===== config.mk =====
export PLATFORM = ihp-sg13g2
export DESIGN_NAME = alu_result_stage_flat
export DESIGN_NICKNAME = d
export VERILOG_FILES = /design/src/rtl/alu_result_stage_if.sv /design/src/rtl/alu_result_stage.sv /design/src/flat_wrapper.sv
export SDC_FILE = /design/constraint.sdc
export NUM_CORES = 1
export LEC_CHECK = 0
export ABC_AREA = 1
export BUFFER_PORTS_ARGS = -buffer_cell sg13g2_buf_2
export CORE_UTILIZATION = 50
export CTS_CLUSTER_SIZE = 5
export DETAILED_ROUTE_END_ITERATION = 8
export PLACE_DENSITY = 0.85
export SYNTH_ARGS = -nofsm -noshare
export SYNTH_HDL_FRONTEND = slang
export SYNTH_SLANG_ARGS = --single-unit

===== constraint.sdc =====
create_clock -name clk -period 1.6 [get_ports clk]
set_clock_uncertainty 0.05 [all_clocks]
set_input_delay 0.32 -clock clk [delete_from_list [all_inputs] [get_ports clk]]
set_output_delay 0.32 -clock clk [all_outputs]
set_load 0.01 [all_outputs]

===== src/rtl/alu_result_stage_if.sv =====
// alu_result_stage_if: operation bundle in, result/flag bundle out, valid/ready both sides.
// flag_p exists only when ALU_PARITY_FLAG_EN is defined.
interface alu_result_stage_if;
    logic       in_valid;
    logic       in_ready;
    logic [2:0] op;
    logic [3:0] a;
    logic [3:0] b;
    logic [3:0] add_res;
    logic [3:0] sub_res;
    logic [3:0] and_res;
    logic [3:0] or_res;
    logic [3:0] xor_res;
    logic       add_cout;
    logic       sub_bout;
    logic       out_valid;
    logic       out_ready;
    logic [3:0] result;
    logic       flag_z;
    logic       flag_c;
    logic       flag_v;
    logic       flag_n;
    logic       flag_ill;
`ifdef ALU_PARITY_FLAG_EN
    logic       flag_p;
`endif

    modport master (
        output in_valid, op, a, b,
        output add_res, sub_res, and_res, or_res, xor_res,
        output add_cout, sub_bout, out_ready,
        input  in_ready, out_valid, result,
        input  flag_z, flag_c, flag_v, flag_n, flag_ill
`ifdef ALU_PARITY_FLAG_EN
        , input flag_p
`endif
    );

    modport slave (
        input  in_valid, op, a, b,
        input  add_res, sub_res, and_res, or_res, xor_res,
        input  add_cout, sub_bout, out_ready,
        output in_ready, out_valid, result,
        output flag_z, flag_c, flag_v, flag_n, flag_ill
`ifdef ALU_PARITY_FLAG_EN
        , output flag_p
`endif
    );
endinterface


===== src/rtl/alu_result_stage.sv =====
// alu_result_stage: 4-bit ALU result select + flags into a 2-entry output queue.
// Define ALU_PARITY_FLAG_EN to add the even-parity flag_p output.
module alu_result_stage (
    input logic               clk,
    input logic               rst,
    alu_result_stage_if.slave bus
);
`ifdef ALU_PARITY_FLAG_EN
    localparam int W = 10;
`else
    localparam int W = 9;
`endif

    typedef enum logic [1:0] {
        EMPTY = 2'd0,
        ONE   = 2'd1,
        TWO   = 2'd2
    } state_t;

    state_t       state;
    state_t       state_nxt;
    logic         wr_ptr;
    logic         rd_ptr;
    logic [W-1:0] mem [2];
    logic [W-1:0] entry;
    logic         push;
    logic         pop;
    logic [3:0]   r;
    logic         z;
    logic         c;
    logic         v;
    logic         n;
    logic         ill;
    logic         unused_bits;

    assign unused_bits = ^{bus.a[2:0], bus.b[2:0]};

    // Handshake flags come straight from the state register only
    assign bus.in_ready  = (state != TWO);
    assign bus.out_valid = (state != EMPTY);
    assign push = bus.in_valid && bus.in_ready;
    assign pop  = bus.out_valid && bus.out_ready;

    always_comb begin
        r   = 4'b0000;
        c   = 1'b0;
        v   = 1'b0;
        ill = 1'b0;
        unique case (bus.op)
            3'b000: begin
                r = bus.add_res;
                c = bus.add_cout;
                v = (bus.a[3] == bus.b[3]) && (r[3] != bus.a[3]);
            end
            3'b001: begin
                r = bus.sub_res;
                c = bus.sub_bout;
                v = (bus.a[3] != bus.b[3]) && (r[3] != bus.a[3]);
            end
            3'b010:  r = bus.and_res;
            3'b011:  r = bus.or_res;
            3'b100:  r = bus.xor_res;
            default: ill = 1'b1;
        endcase
        z = (r == 4'b0000);
        n = r[3];
    end

`ifdef ALU_PARITY_FLAG_EN
    assign entry = {r, z, c, v, n, ill, ^r};
    assign {bus.result, bus.flag_z, bus.flag_c, bus.flag_v,
            bus.flag_n, bus.flag_ill, bus.flag_p} = mem[rd_ptr];
`else
    assign entry = {r, z, c, v, n, ill};
    assign {bus.result, bus.flag_z, bus.flag_c, bus.flag_v,
            bus.flag_n, bus.flag_ill} = mem[rd_ptr];
`endif

    always_comb begin
        state_nxt = state;
        unique case (state)
            EMPTY: if (push) state_nxt = ONE;
            ONE: begin
                if (push && !pop)      state_nxt = TWO;
                else if (pop && !push) state_nxt = EMPTY;
            end
            TWO:     if (pop) state_nxt = ONE;
            default: state_nxt = EMPTY;
        endcase
    end

    always_ff @(posedge clk or posedge rst) begin
        if (rst) begin
            state  <= EMPTY;
            wr_ptr <= 1'b0;
            rd_ptr <= 1'b0;
            mem[0] <= '0;
            mem[1] <= '0;
        end else begin
            state <= state_nxt;
            if (push) begin
                mem[wr_ptr] <= entry;
                wr_ptr      <= ~wr_ptr;
            end
            if (pop) rd_ptr <= ~rd_ptr;
        end
    end
endmodule


===== src/flat_wrapper.sv =====
// flat-port wrapper written by rule: the top's interface ports become plain ports
module alu_result_stage_flat 
  (clk, rst, bus_in_valid, bus_op, bus_a, bus_b, bus_add_res, bus_sub_res, bus_and_res, bus_or_res, bus_xor_res, bus_add_cout, bus_sub_bout, bus_out_ready, bus_in_ready, bus_out_valid, bus_result, bus_flag_z, bus_flag_c, bus_flag_v, bus_flag_n, bus_flag_ill);
  alu_result_stage_if bus_i ();
  input logic clk;
  input logic rst;
  input wire logic [$bits(bus_i.in_valid)-1:0] bus_in_valid;
  input wire logic [$bits(bus_i.op)-1:0] bus_op;
  input wire logic [$bits(bus_i.a)-1:0] bus_a;
  input wire logic [$bits(bus_i.b)-1:0] bus_b;
  input wire logic [$bits(bus_i.add_res)-1:0] bus_add_res;
  input wire logic [$bits(bus_i.sub_res)-1:0] bus_sub_res;
  input wire logic [$bits(bus_i.and_res)-1:0] bus_and_res;
  input wire logic [$bits(bus_i.or_res)-1:0] bus_or_res;
  input wire logic [$bits(bus_i.xor_res)-1:0] bus_xor_res;
  input wire logic [$bits(bus_i.add_cout)-1:0] bus_add_cout;
  input wire logic [$bits(bus_i.sub_bout)-1:0] bus_sub_bout;
  input wire logic [$bits(bus_i.out_ready)-1:0] bus_out_ready;
  output wire logic [$bits(bus_i.in_ready)-1:0] bus_in_ready;
  output wire logic [$bits(bus_i.out_valid)-1:0] bus_out_valid;
  output wire logic [$bits(bus_i.result)-1:0] bus_result;
  output wire logic [$bits(bus_i.flag_z)-1:0] bus_flag_z;
  output wire logic [$bits(bus_i.flag_c)-1:0] bus_flag_c;
  output wire logic [$bits(bus_i.flag_v)-1:0] bus_flag_v;
  output wire logic [$bits(bus_i.flag_n)-1:0] bus_flag_n;
  output wire logic [$bits(bus_i.flag_ill)-1:0] bus_flag_ill;
  assign bus_i.in_valid = bus_in_valid;
  assign bus_i.op = bus_op;
  assign bus_i.a = bus_a;
  assign bus_i.b = bus_b;
  assign bus_i.add_res = bus_add_res;
  assign bus_i.sub_res = bus_sub_res;
  assign bus_i.and_res = bus_and_res;
  assign bus_i.or_res = bus_or_res;
  assign bus_i.xor_res = bus_xor_res;
  assign bus_i.add_cout = bus_add_cout;
  assign bus_i.sub_bout = bus_sub_bout;
  assign bus_i.out_ready = bus_out_ready;
  assign bus_in_ready = bus_i.in_ready;
  assign bus_out_valid = bus_i.out_valid;
  assign bus_result = bus_i.result;
  assign bus_flag_z = bus_i.flag_z;
  assign bus_flag_c = bus_i.flag_c;
  assign bus_flag_v = bus_i.flag_v;
  assign bus_flag_n = bus_i.flag_n;
  assign bus_flag_ill = bus_i.flag_ill;
  alu_result_stage u_core (.clk(clk), .rst(rst), .bus(bus_i));
endmodule

Word level (Yosys, flattened, before mapping) --
Cells that the tools add are included.
Word-level totals: register bits 22, output and inout port bits 11
Operators by class: multiplexer cells 15, bitwise gates (word level) 4, reductions and logical operators 15, magnitude comparators 3, equality and inequality tests 14
Operator list (count):
- two-way mux 9 bit | 4
- case mux 4 bit (5 select lines) | 1
- bitwise mux 18 bit | 1
- demux 9 bit (select 1 bit) | 1
- two-way mux 2 bit | 4
- logical AND 1 bit | 7
- == test 3 x 2 -> 1 bit, second input constant | 2
- case mux 2 bit (3 select lines) | 1
- OR reduction 5 bit | 1
- >= comparator 2 bit, second input constant | 2
- logical NOT 4 bit | 1
- != test 2 x 1 -> 1 bit, second input constant | 2
- NOT 1 -> 2 bit | 2
- case mux 1 bit (2 select lines) | 2
- == test 3 x 1 -> 1 bit, second input constant | 1
- == test 3 bit, second input constant | 1
- logical NOT 3 bit | 1
- != test 1 bit | 3
- != test 3 x 1 -> 1 bit, second input constant | 1
- AND reduction 3 bit | 1
- == test 2 x 1 -> 1 bit, second input constant | 1
- == test 2 bit, second input constant | 1
- logical NOT 1 bit | 2
- logical NOT 2 bit | 1
- 6 further kinds | 7

Logic depth before layout (Yosys ltp) --
Gate-level depths: netlist of run 1.
depth in word-level cells 7, depth in mapped cells 9

Least setup slack after synthesis of run 1 --
OpenSTA, ideal clock, no wires.
path type reg-to-output, start point reg u_core.rd_ptr, end point out bus_result[3], data arrival time 0.643 ns, setup slack 0.587 ns, cell stages (with the launch flop) 5, data required time 1.230 ns, cells stage by stage dfrbpq_1 -> buf_1 -> nand2_1 -> o21ai_1 -> buf_1
Between the ends: word-level cells in the longest chain between the ends 4
Ends and longest elaborated chain:
- start, declared | line alu_result_stage.sv:23 | logic rd_ptr;
- start signal, assigned | line alu_result_stage.sv:105 | if (pop) rd_ptr <= ~rd_ptr;
- NOT 1 -> 2 bit (not written as such) | line alu_result_stage.sv:76 | bus.flag_n, bus.flag_ill} = mem[rd_ptr];
- two-way mux 9 bit (not written as such) (3 in series) | line alu_result_stage.sv:76
- end, declared | line flat_wrapper.sv:21 | output wire logic [$bits(bus_i.result)-1:0] bus_result;
No other way between the ends. The select of a mux whose other input is x is not followed.

Worst setup path in the final report of run 1 --
start point reg u_core.rd_ptr, end point out bus_result[1]
Same word-level chain as after synthesis.

==> results.py, run 1 <==
metrics = {
    "setup_path": {
        "cp.arrival_ns": 0.98,
        "reg2reg_slack_ns": 0.48,
        "critPathKind": "register to output pin",
        "cp_max_fo": 6,
        "crit_start": "u_core.rd_ptr",
        "critPathCaptureType": "output pin",
        "endpoint": "bus_result[1]",
        "rr_worst_depth": 7,
        "worstSetupStartpointType": "register",
        "rr_startpoint": "u_core.state[0]",
        "cp.required_ns": 1.23,
        "r2r_end": "u_core.mem[12]",
    },
    "route": {
        "dr.pass1.iters": 4,
        "wl_per_cell_um": 22.3,
        "ant_nets": 0,
        "drt_iter0_markers": 70,
        "vias": 1106,
        "drc": 0,
        "via_per_inst": 5.76,
        "totalWireLength_um": 4290,
    },
    "floorplan": {
        "die_w_um": 101,
        "fp.dieH_um": 101,
        "dieArea_um2": 10200,
        "well_tap_count": 0,
        "rows": 17,
        "initial_core_util": 0.518,
        "coreArea_um2": 4230,
        "ios": 48,
    },
    "clock_network": {
        "h-tree-depth": 2,
        "cts_resized": 0,
        "postCtsHoldBufs": 0,
        "cts.sinks": 20,
        "cts_buffer_depth": 2,
        "cts_buffers": 5,
        "cts_tree": "built",
        "clkSlewWorstSetupHoldPaths_ns": 0.06,
        "postCtsSetupRepairBufs": 0,
        "clk_latency_ns": 0.19,
        "cts-root-buf": "buf_2",
    },
    "placed_design": {
        "place_congestion": 0.475,
        "io_buffers": 41,
        "dp_cells": 187,
        "dp_hpwl_um": 3490,
        "place_worst_setup_slack_ns": 0.413,
    },
    "grt": {
        "grt_max_degree": 9,
        "grt_pass1_wl_um": 6760,
        "grt.overflow.total": 0,
        "grt_antenna_before_repair": 0,
        "grt_usage": 0.0595,
        "grt_pass1_vias": 1085,
    },
    "sta": {
        "drv_fanout": 0,
        "finalCriticalPeriod_ns": 1.35,
        "clock.fmax_mhz": 739,
        "fin_ws_ns": 0.247,
        "worstMarginPinSlew_ns": 0.212,
        "hold_viol_final": 0,
        "finalSetupViolations": 0,
        "relSlewSlack": 0.915,
        "drv_slew": 0,
        "fin_crit_sh": 0.846,
        "rsz0062_at_grt": "no",
        "holdWs_ns": 0.254,
        "tns_ns": 0,
    },
    "yosys": {
        "synth_area_um2": 2190,
        "synth_fp_nets": 181,
        "yosysUniqueCellTypes": 25,
        "ys_ff_latch": 20,
        "yosysWarnings": 1,
        "ys_seq_area_frac": 0.447,
        "syn_avg_cell_area_um2": 15.2,
        "synth_cells": 144,
    },
    "job": {
        "drv_cap": 0,
    },
    "cells_and_area": {
        "fin_nets": 231,
        "area_delta_synth_final_pct": 18.2,
        "n_antenna_cell": 0,
        "final_cells": 192,
        "drive_above_1_share": 0.349,
        "fillers": 229,
    },
    "worst_hold_path": {
        "hp-class": "register to register",
        "min_delay_path_depth": 2,
    },
    "status": {
        "outcome": "complete, no violations",
    },
    "power": {
        "cellPowerDensity_nw_per_um2": 739,
        "vdd_drop_max_mv": 7.31,
        "power.leakage_uw": 0.118,
    },
}
-- cell usage after synthesis --
library cell	number	area, um2
mux2_2	1	20.0
dfrbpq_1	20	980
buf_8	2	47.2
nand2_2	8	87.1
nor3_1	2	18.1
buf_1	2	14.5
nor2_2	6	65.3
nor3_2	1	16.3
inv_8	1	18.1
a21oi_1	15	136
xnor2_1	3	43.5
nand2_1	16	116
nor2_1	16	116
inv_1	10	54.4
nand3b_1	3	38.1
inv_2	1	7.26
a22oi_1	1	10.8
o21ai_1	7	63.5
mux2_1	7	127
nand2b_1	1	9.07
nand3_1	10	90.7
nor2b_1	8	72.6
inv_4	1	10.9
a21oi_2	1	14.5
nor2b_2	1	12.7
-- layout make-up --
cell class	instances	area, um2	area share
inverters	13	90.7	0.0350
multi-input cells	107	1060	0.409
flip-flops and latches	20	980	0.378
clock buffers	5	45.4	0.0175
repair buffers	47	415	0.160
-- critical path, stage by stage (launching register included) --
cell and delay (ns):
dfrbpq_1 0.30, buf_1 0.20, mux2_1 0.20, buf_2 0.09
-- metrics by stage --
stage / util / power (uW) / area, um2
2_1_floorplan: - / 1530 / 2190
3_3_place_gp: 0.602 / 1720 / 2540
3_5_place_dp: 0.602 / 1760 / 2540
4_1_cts: 0.613 / 1920 / 2590
5_1_grt: 0.613 / 2020 / 2590
6_report: 0.613 / 1910 / 2590
-- kinds of logic after synthesis --
group | after synthesis | synth area share
and+or+nand+nor | 72 | 0.293
AOI/OAI and AO/OA | 24 | 0.103
DFF | 20 | 0.447
xor gates and xnor gates | 3 | 0.0199
buffers and inverters | 17 | 0.0696
muxes | 8 | 0.0671
-- sequential cells by signal, indices dropped and copies added, names as in the netlist --
| name | count |
|---|---|
| u_core.mem | 16 |
| u_core.rd_ptr | 1 |
| u_core.state | 2 |
| u_core.wr_ptr | 1 |
-- how the worst min path moves through the flow --
stage | startpoint | endpoint | slack, ns
2_1_floorplan | u_core.mem[13] | u_core.mem[13] | 0.22
4_1_cts | bus_out_ready | u_core.state[1] | 0.26
3_5_place_dp | u_core.mem[13] | u_core.mem[13] | 0.24
3_3_place_gp | u_core.mem[13] | u_core.mem[13] | 0.24
5_1_grt | bus_out_ready | u_core.state[1] | 0.25
6_report | u_core.mem[13] | u_core.mem[13] | 0.25
-- report_power, final --
group          total [uW]  switching, uW  internal (uW)
clock network         166            104           62.1
logic                 642            323            319
registers            1110            100           1010
total                1910            527           1390
-- cell usage in the layout, fill, tap and decap left out --
| cell | Yosys | layout |
|---|---|---|
| a21oi_2 | 1 | 1 |
| nor2_1 | 16 | 16 |
| nor3_1 | 2 | 2 |
| nand2_2 | 8 | 8 |
| inv_1 | 10 | 10 |
| a21oi_1 | 15 | 15 |
| inv_2 | 1 | 1 |
| nand3b_1 | 3 | 3 |
| dfrbpq_1 | 20 | 20 |
| nor2_2 | 6 | 6 |
| buf_1 | 2 | 6 |
| inv_4 | 1 | 1 |
| a22oi_1 | 1 | 1 |
| o21ai_1 | 7 | 7 |
| nand3_1 | 10 | 10 |
| xnor2_1 | 3 | 3 |
| nor2b_1 | 8 | 8 |
| nand2_1 | 16 | 16 |
| nand2b_1 | 1 | 1 |
| mux2_1 | 7 | 7 |
| mux2_2 | 1 | 1 |
| nor2b_2 | 1 | 1 |
| inv_8 | 1 | 1 |
| buf_2 | 0 | 46 |
| nor3_2 | 1 | 1 |
-- per-layer routing --
layer | GRT usage | routed length (um) | up-vias
Metal2 | 0.178 | 2650 | 471
Metal1 | - | - | 582
Metal3 | 0.0750 | 1490 | 53
Metal4 | 0 | 151 | 0
Metal5 | 0 | 0 | -
Power figures use the tool's default switching activity.
==> run 2, diff against run 1 <==
==> constraint.sdc (replaced) <==
create_clock -name clk -period 1.4 [get_ports clk]
set_clock_uncertainty 0.05 [all_clocks]
set_input_delay 0.28 -clock clk [delete_from_list [all_inputs] [get_ports clk]]
set_output_delay 0.28 -clock clk [all_outputs]
set_load 0.01 [all_outputs]
==> results.py, run 2 (synthesis results as in run 1) <==
metrics = {
    "sta": {
        "hold_viol_final": 0,
        "drv_fanout": 0,
        "drv_slew": 0,
        "finalSetupViolations": 0,
        "rsz0062_at_grt": "no",
        "fin_crit_sh": 0.906,
        "relSlewSlack": 0.915,
        "worstMarginPinSlew_ns": 0.212,
        "tns_ns": 0,
        "holdWs_ns": 0.227,
        "finalCriticalPeriod_ns": 1.27,
        "clock.fmax_mhz": 789,
    },
    "cells_and_area": {
        "fin_nets": 230,
        "final_area_um2": 2580,
        "drive_above_1_share": 0.351,
        "fillers": 224,
        "reg.largest.list": "u_core.mem (16), u_core.state (2)",
        "utilization": 0.611,
        "final_cells": 191,
        "n_antenna_cell": 0,
        "regMostFlops": "u_core.mem",
        "final_common_cell": "buf_2",
        "area_delta_synth_final_pct": 17.9,
        "final_cell_mix": "buf_2, dfrbpq_1, nand2_1, nor2_1, a21oi_1",
        "largest_register_ffs": 16,
    },
    "worst_hold_path": {
        "hp-class": "input port to register",
    },
    "grt": {
        "grt_pass1_wl_um": 6880,
        "grt_pass1_vias": 1107,
        "grt_max_degree": 9,
        "grt_usage": 0.0611,
        "grt_antenna_before_repair": 0,
        "grt.overflow.total": 0,
    },
    "floorplan": {
        "coreArea_um2": 4230,
        "die_w_um": 101,
        "initial_core_util": 0.518,
        "ios": 48,
        "fp.dieH_um": 101,
        "well_tap_count": 0,
        "rows": 17,
        "dieArea_um2": 10200,
    },
    "setup_path": {
        "crit_start": "u_core.rd_ptr",
        "rr_worst_depth": 7,
        "cp_max_fo": 8,
        "critPathCaptureType": "output pin",
        "worstSetupStartpointType": "register",
        "reg2reg_slack_ns": 0.25,
        "r2r_end": "u_core.mem[16]",
        "cp.arrival_ns": 0.94,
        "rr_startpoint": "u_core.state[0]",
        "cp.required_ns": 1.07,
        "critPathKind": "register to output pin",
        "endpoint": "bus_result[0]",
    },
    "route": {
        "drc": 0,
        "route.metal4.wl_um": 122,
        "ant_nets": 0,
        "drt_iter0_markers": 91,
        "wl_metal3_um": 1470,
        "via_per_inst": 5.61,
        "wl_metal2_um": 2750,
        "dr.pass1.iters": 4,
        "top_layer_used": "Metal4",
        "totalWireLength_um": 4340,
        "vias": 1072,
        "wl_per_cell_um": 22.7,
    },
    "power": {
        "vdd_drop_max_mv": 4.70,
        "cellPowerDensity_nw_per_um2": 846,
        "power.leakage_uw": 0.118,
    },
    "placed_design": {
        "dp_cells": 186,
        "dp_hpwl_um": 3590,
        "place_area_um2": 2540,
        "io_buffers": 41,
        "place_congestion": 0.474,
    },
    "clock_network": {
        "cts-root-buf": "buf_2",
        "h-tree-depth": 2,
        "cts_buffers": 5,
        "postCtsHoldBufs": 0,
        "cts_tree": "built",
        "postCtsSetupRepairBufs": 0,
        "clkSlewWorstSetupHoldPaths_ns": 0.06,
        "cts_resized": 0,
        "clk_latency_ns": 0.19,
        "cts.sinks": 20,
        "cts_buffer_depth": 2,
    },
    "job": {
        "drv_cap": 0,
    },
    "status": {
        "outcome": "complete, no violations",
    },
}
-- run 2: worst max-delay path, stage by stage, from the launching register on --
cell and delay, ns:
dfrbpq_1 0.30, buf_1 0.18, mux2_1 0.18, buf_2 0.09
-- run 2: worst min-delay path by stage --
| stage | slack (ns) | cells past startpoint | from | end |
|---|---|---|---|---|
| floorplan | 0.22 | 2 | u_core.mem[13] | u_core.mem[13] |
| global placement | 0.24 | 2 | u_core.mem[13] | u_core.mem[13] |
| detailed placement | 0.24 | 2 | u_core.mem[13] | u_core.mem[13] |
| CTS | 0.21 | 3 | bus_out_ready | u_core.state[1] |
| global route | 0.21 | 3 | bus_out_ready | u_core.state[1] |
| finish | 0.23 | 3 | bus_out_ready | u_core.state[1] |
-- run 2: area by class of cell --
type	instances	area, um2	area share
multi-input cells	107	1060	0.410
flip-flops and latches	20	980	0.379
repair buffers	46	408	0.158
inverters	13	90.7	0.0351
clock buffers	5	45.4	0.0176
-- run 2: power breakdown --
group	total, uW	internal, uW	switching [uW]
Combinational	735	365	371
Clock	186	71.0	115
Sequential	1260	1150	112
-- run 2: through the flow --
step,setup slack (ns),power [uW]
finish,0.132,2180
detailed placement,0.237,2010
floorplan,0.427,1750
CTS,0.113,2200
global placement,0.272,1970
global route,0.0553,2310
-- run 2: metal layers --
metal / global-route usage / vias to the layer above
Metal5: 0 / -
Metal4: 0 / 0
Metal3: 0.0733 / 25
Metal2: 0.188 / 465
Metal1: - / 582
==> run 3, diff against run 2 <==
--- a/config.mk
+++ b/config.mk
@@ -10,7 +10,7 @@
 export CORE_UTILIZATION = 50
 export CTS_CLUSTER_SIZE = 5
 export DETAILED_ROUTE_END_ITERATION = 8
-export PLACE_DENSITY = 0.85
+export PLACE_DENSITY_LB_ADDON = 0.05
 export SYNTH_ARGS = -nofsm -noshare
 export SYNTH_HDL_FRONTEND = slang
 export SYNTH_SLANG_ARGS = --single-unit
==> results.py, run 3 (synthesis results as in run 1) <==
metrics = {
    "status": {
        "outcome": "complete, no violations",
    },
    "clock_network": {
        "postCtsSetupRepairBufs": 0,
        "cts_buffer_depth": 2,
        "cts-root-buf": "buf_2",
        "cts_tree": "built",
        "clkSlewWorstSetupHoldPaths_ns": 0.06,
        "clk_latency_ns": 0.19,
        "postCtsHoldBufs": 0,
        "cts.sinks": 20,
        "cts_buffers": 5,
        "cts_resized": 0,
        "h-tree-depth": 2,
    },
    "power": {
        "total_power_uw": 2160,
        "power.leakage_uw": 0.115,
        "vdd_drop_max_mv": 5.78,
        "cellPowerDensity_nw_per_um2": 835,
    },
    "setup_path": {
        "worstSetupStartpointType": "register",
        "cp.required_ns": 1.07,
        "crit_slowest_cell": "dfrbpq_1",
        "cp.arrival_ns": 0.96,
        "critPathKind": "register to output pin",
        "slowest_delay_ns": 0.29,
        "r2r_end": "u_core.mem[3]",
        "reg2reg_slack_ns": 0.35,
        "critPathCaptureType": "output pin",
        "critical_path.cell_chain": "buf_1 > mux2_1 > buf_2",
        "rr_worst_depth": 7,
        "crit_start": "u_core.rd_ptr",
        "rr_startpoint": "u_core.state[0]",
        "cp_max_fo": 7,
    },
    "floorplan": {
        "rows": 17,
        "dieArea_um2": 10200,
        "coreArea_um2": 4230,
        "well_tap_count": 0,
        "initial_core_util": 0.518,
        "ios": 48,
        "fp.dieH_um": 101,
        "die_w_um": 101,
    },
    "route": {
        "wl_per_cell_um": 21.6,
        "drt_iter0_markers": 54,
        "vias": 1049,
        "dr.pass1.iters": 4,
        "ant_nets": 0,
        "drc": 0,
        "totalWireLength_um": 4120,
        "via_per_inst": 5.49,
        "wl_metal2_um": 2160,
        "wl_metal3_um": 1910,
        "route.metal4.wl_um": 53,
    },
    "cells_and_area": {
        "largest_register_ffs": 16,
        "n_antenna_cell": 0,
        "final_cell_mix": "buf_2, dfrbpq_1, nand2_1, nor2_1, a21oi_1",
        "register_area_um2": 980,
        "multi_input_area_um2": 1060,
        "final_common_cell": "buf_2",
        "area_delta_synth_final_pct": 18.0,
        "regMostFlops": "u_core.mem",
        "drive_above_1_share": 0.356,
        "final_cells": 191,
        "reg.largest.list": "u_core.mem (16), u_core.state (2)",
        "fin_nets": 230,
        "utilization": 0.611,
        "fillers": 244,
    },
    "grt": {
        "grt_pass1_wl_um": 6700,
        "grt_antenna_before_repair": 0,
        "grt_max_degree": 9,
        "grt_pass1_vias": 1160,
        "grt.overflow.total": 0,
        "grt_usage": 0.0598,
    },
    "placed_design": {
        "place_congestion": 0.556,
        "dp_hpwl_um": 3420,
        "io_buffers": 41,
        "dp_cells": 186,
    },
    "sta": {
        "worstMarginPinSlew_ns": 0.235,
        "finalCriticalPeriod_ns": 1.29,
        "finalSetupViolations": 0,
        "drv_fanout": 0,
        "clock.fmax_mhz": 777,
        "fin_crit_sh": 0.919,
        "drv_slew": 0,
        "tns_ns": 0,
        "rsz0062_at_grt": "no",
        "hold_viol_final": 0,
        "relSlewSlack": 0.906,
    },
    "job": {
        "drv_cap": 0,
    },
    "worst_hold_path": {
        "hp-start": "bus_out_ready",
        "whs_endpoint": "u_core.state[1]",
        "min_delay_path_depth": 3,
        "hp-class": "input port to register",
    },
}
==> run 3: cell count changes in the layout (fill, tap and decap cells not counted) <==
cell and delta:
buf_2 +1, buf_1 -1
==> run 3: critical path, delay by kind of cell (launching register included) <==
family,cells,cell delay [ns]
buffers and inverters,2,0.29
DFF,1,0.29
muxes,1,0.20
==> run 3: report_power, final <==
part | switching [uW] | internal [uW] | total (uW)
clock network | 113 | 70.9 | 184
registers | 110 | 1150 | 1260
logic | 346 | 366 | 713
total | 569 | 1590 | 2160
==> run 3: worst max-delay path by stage <==
stage / to / slack (ns)
finish: bus_result[0] / 0.11
global route: bus_flag_v / 0.001
CTS: bus_result[1] / 0.09
detailed placement: u_core.mem[4] / 0.25
global placement: u_core.mem[13] / 0.29
floorplan: bus_result[3] / 0.43
==> run 3: metal layers <==
layer / track usage / part of all wire
Metal5: 0 / 0
Metal4: 0 / 0.013
Metal3: 0.0996 / 0.46
Metal2: 0.146 / 0.52
==> run 3: final cells by class <==
class                   count  share of cell area
multi-input cells         107               0.409
clock buffers               5              0.0176
flip-flops and latches     20               0.379
inverters                  13              0.0351
repair buffers             46               0.159
==> run 3: metrics by stage <==
stage                     cell area, um2  hold WS (ns)  setup slack, ns
after floorplan                     2190         0.223            0.427
after global placement              2540         0.239            0.292
final                               2580         0.218            0.113
after detailed placement            2540         0.243            0.251
after global routing                2580         0.208          0.00105
after CTS                           2580         0.212           0.0917
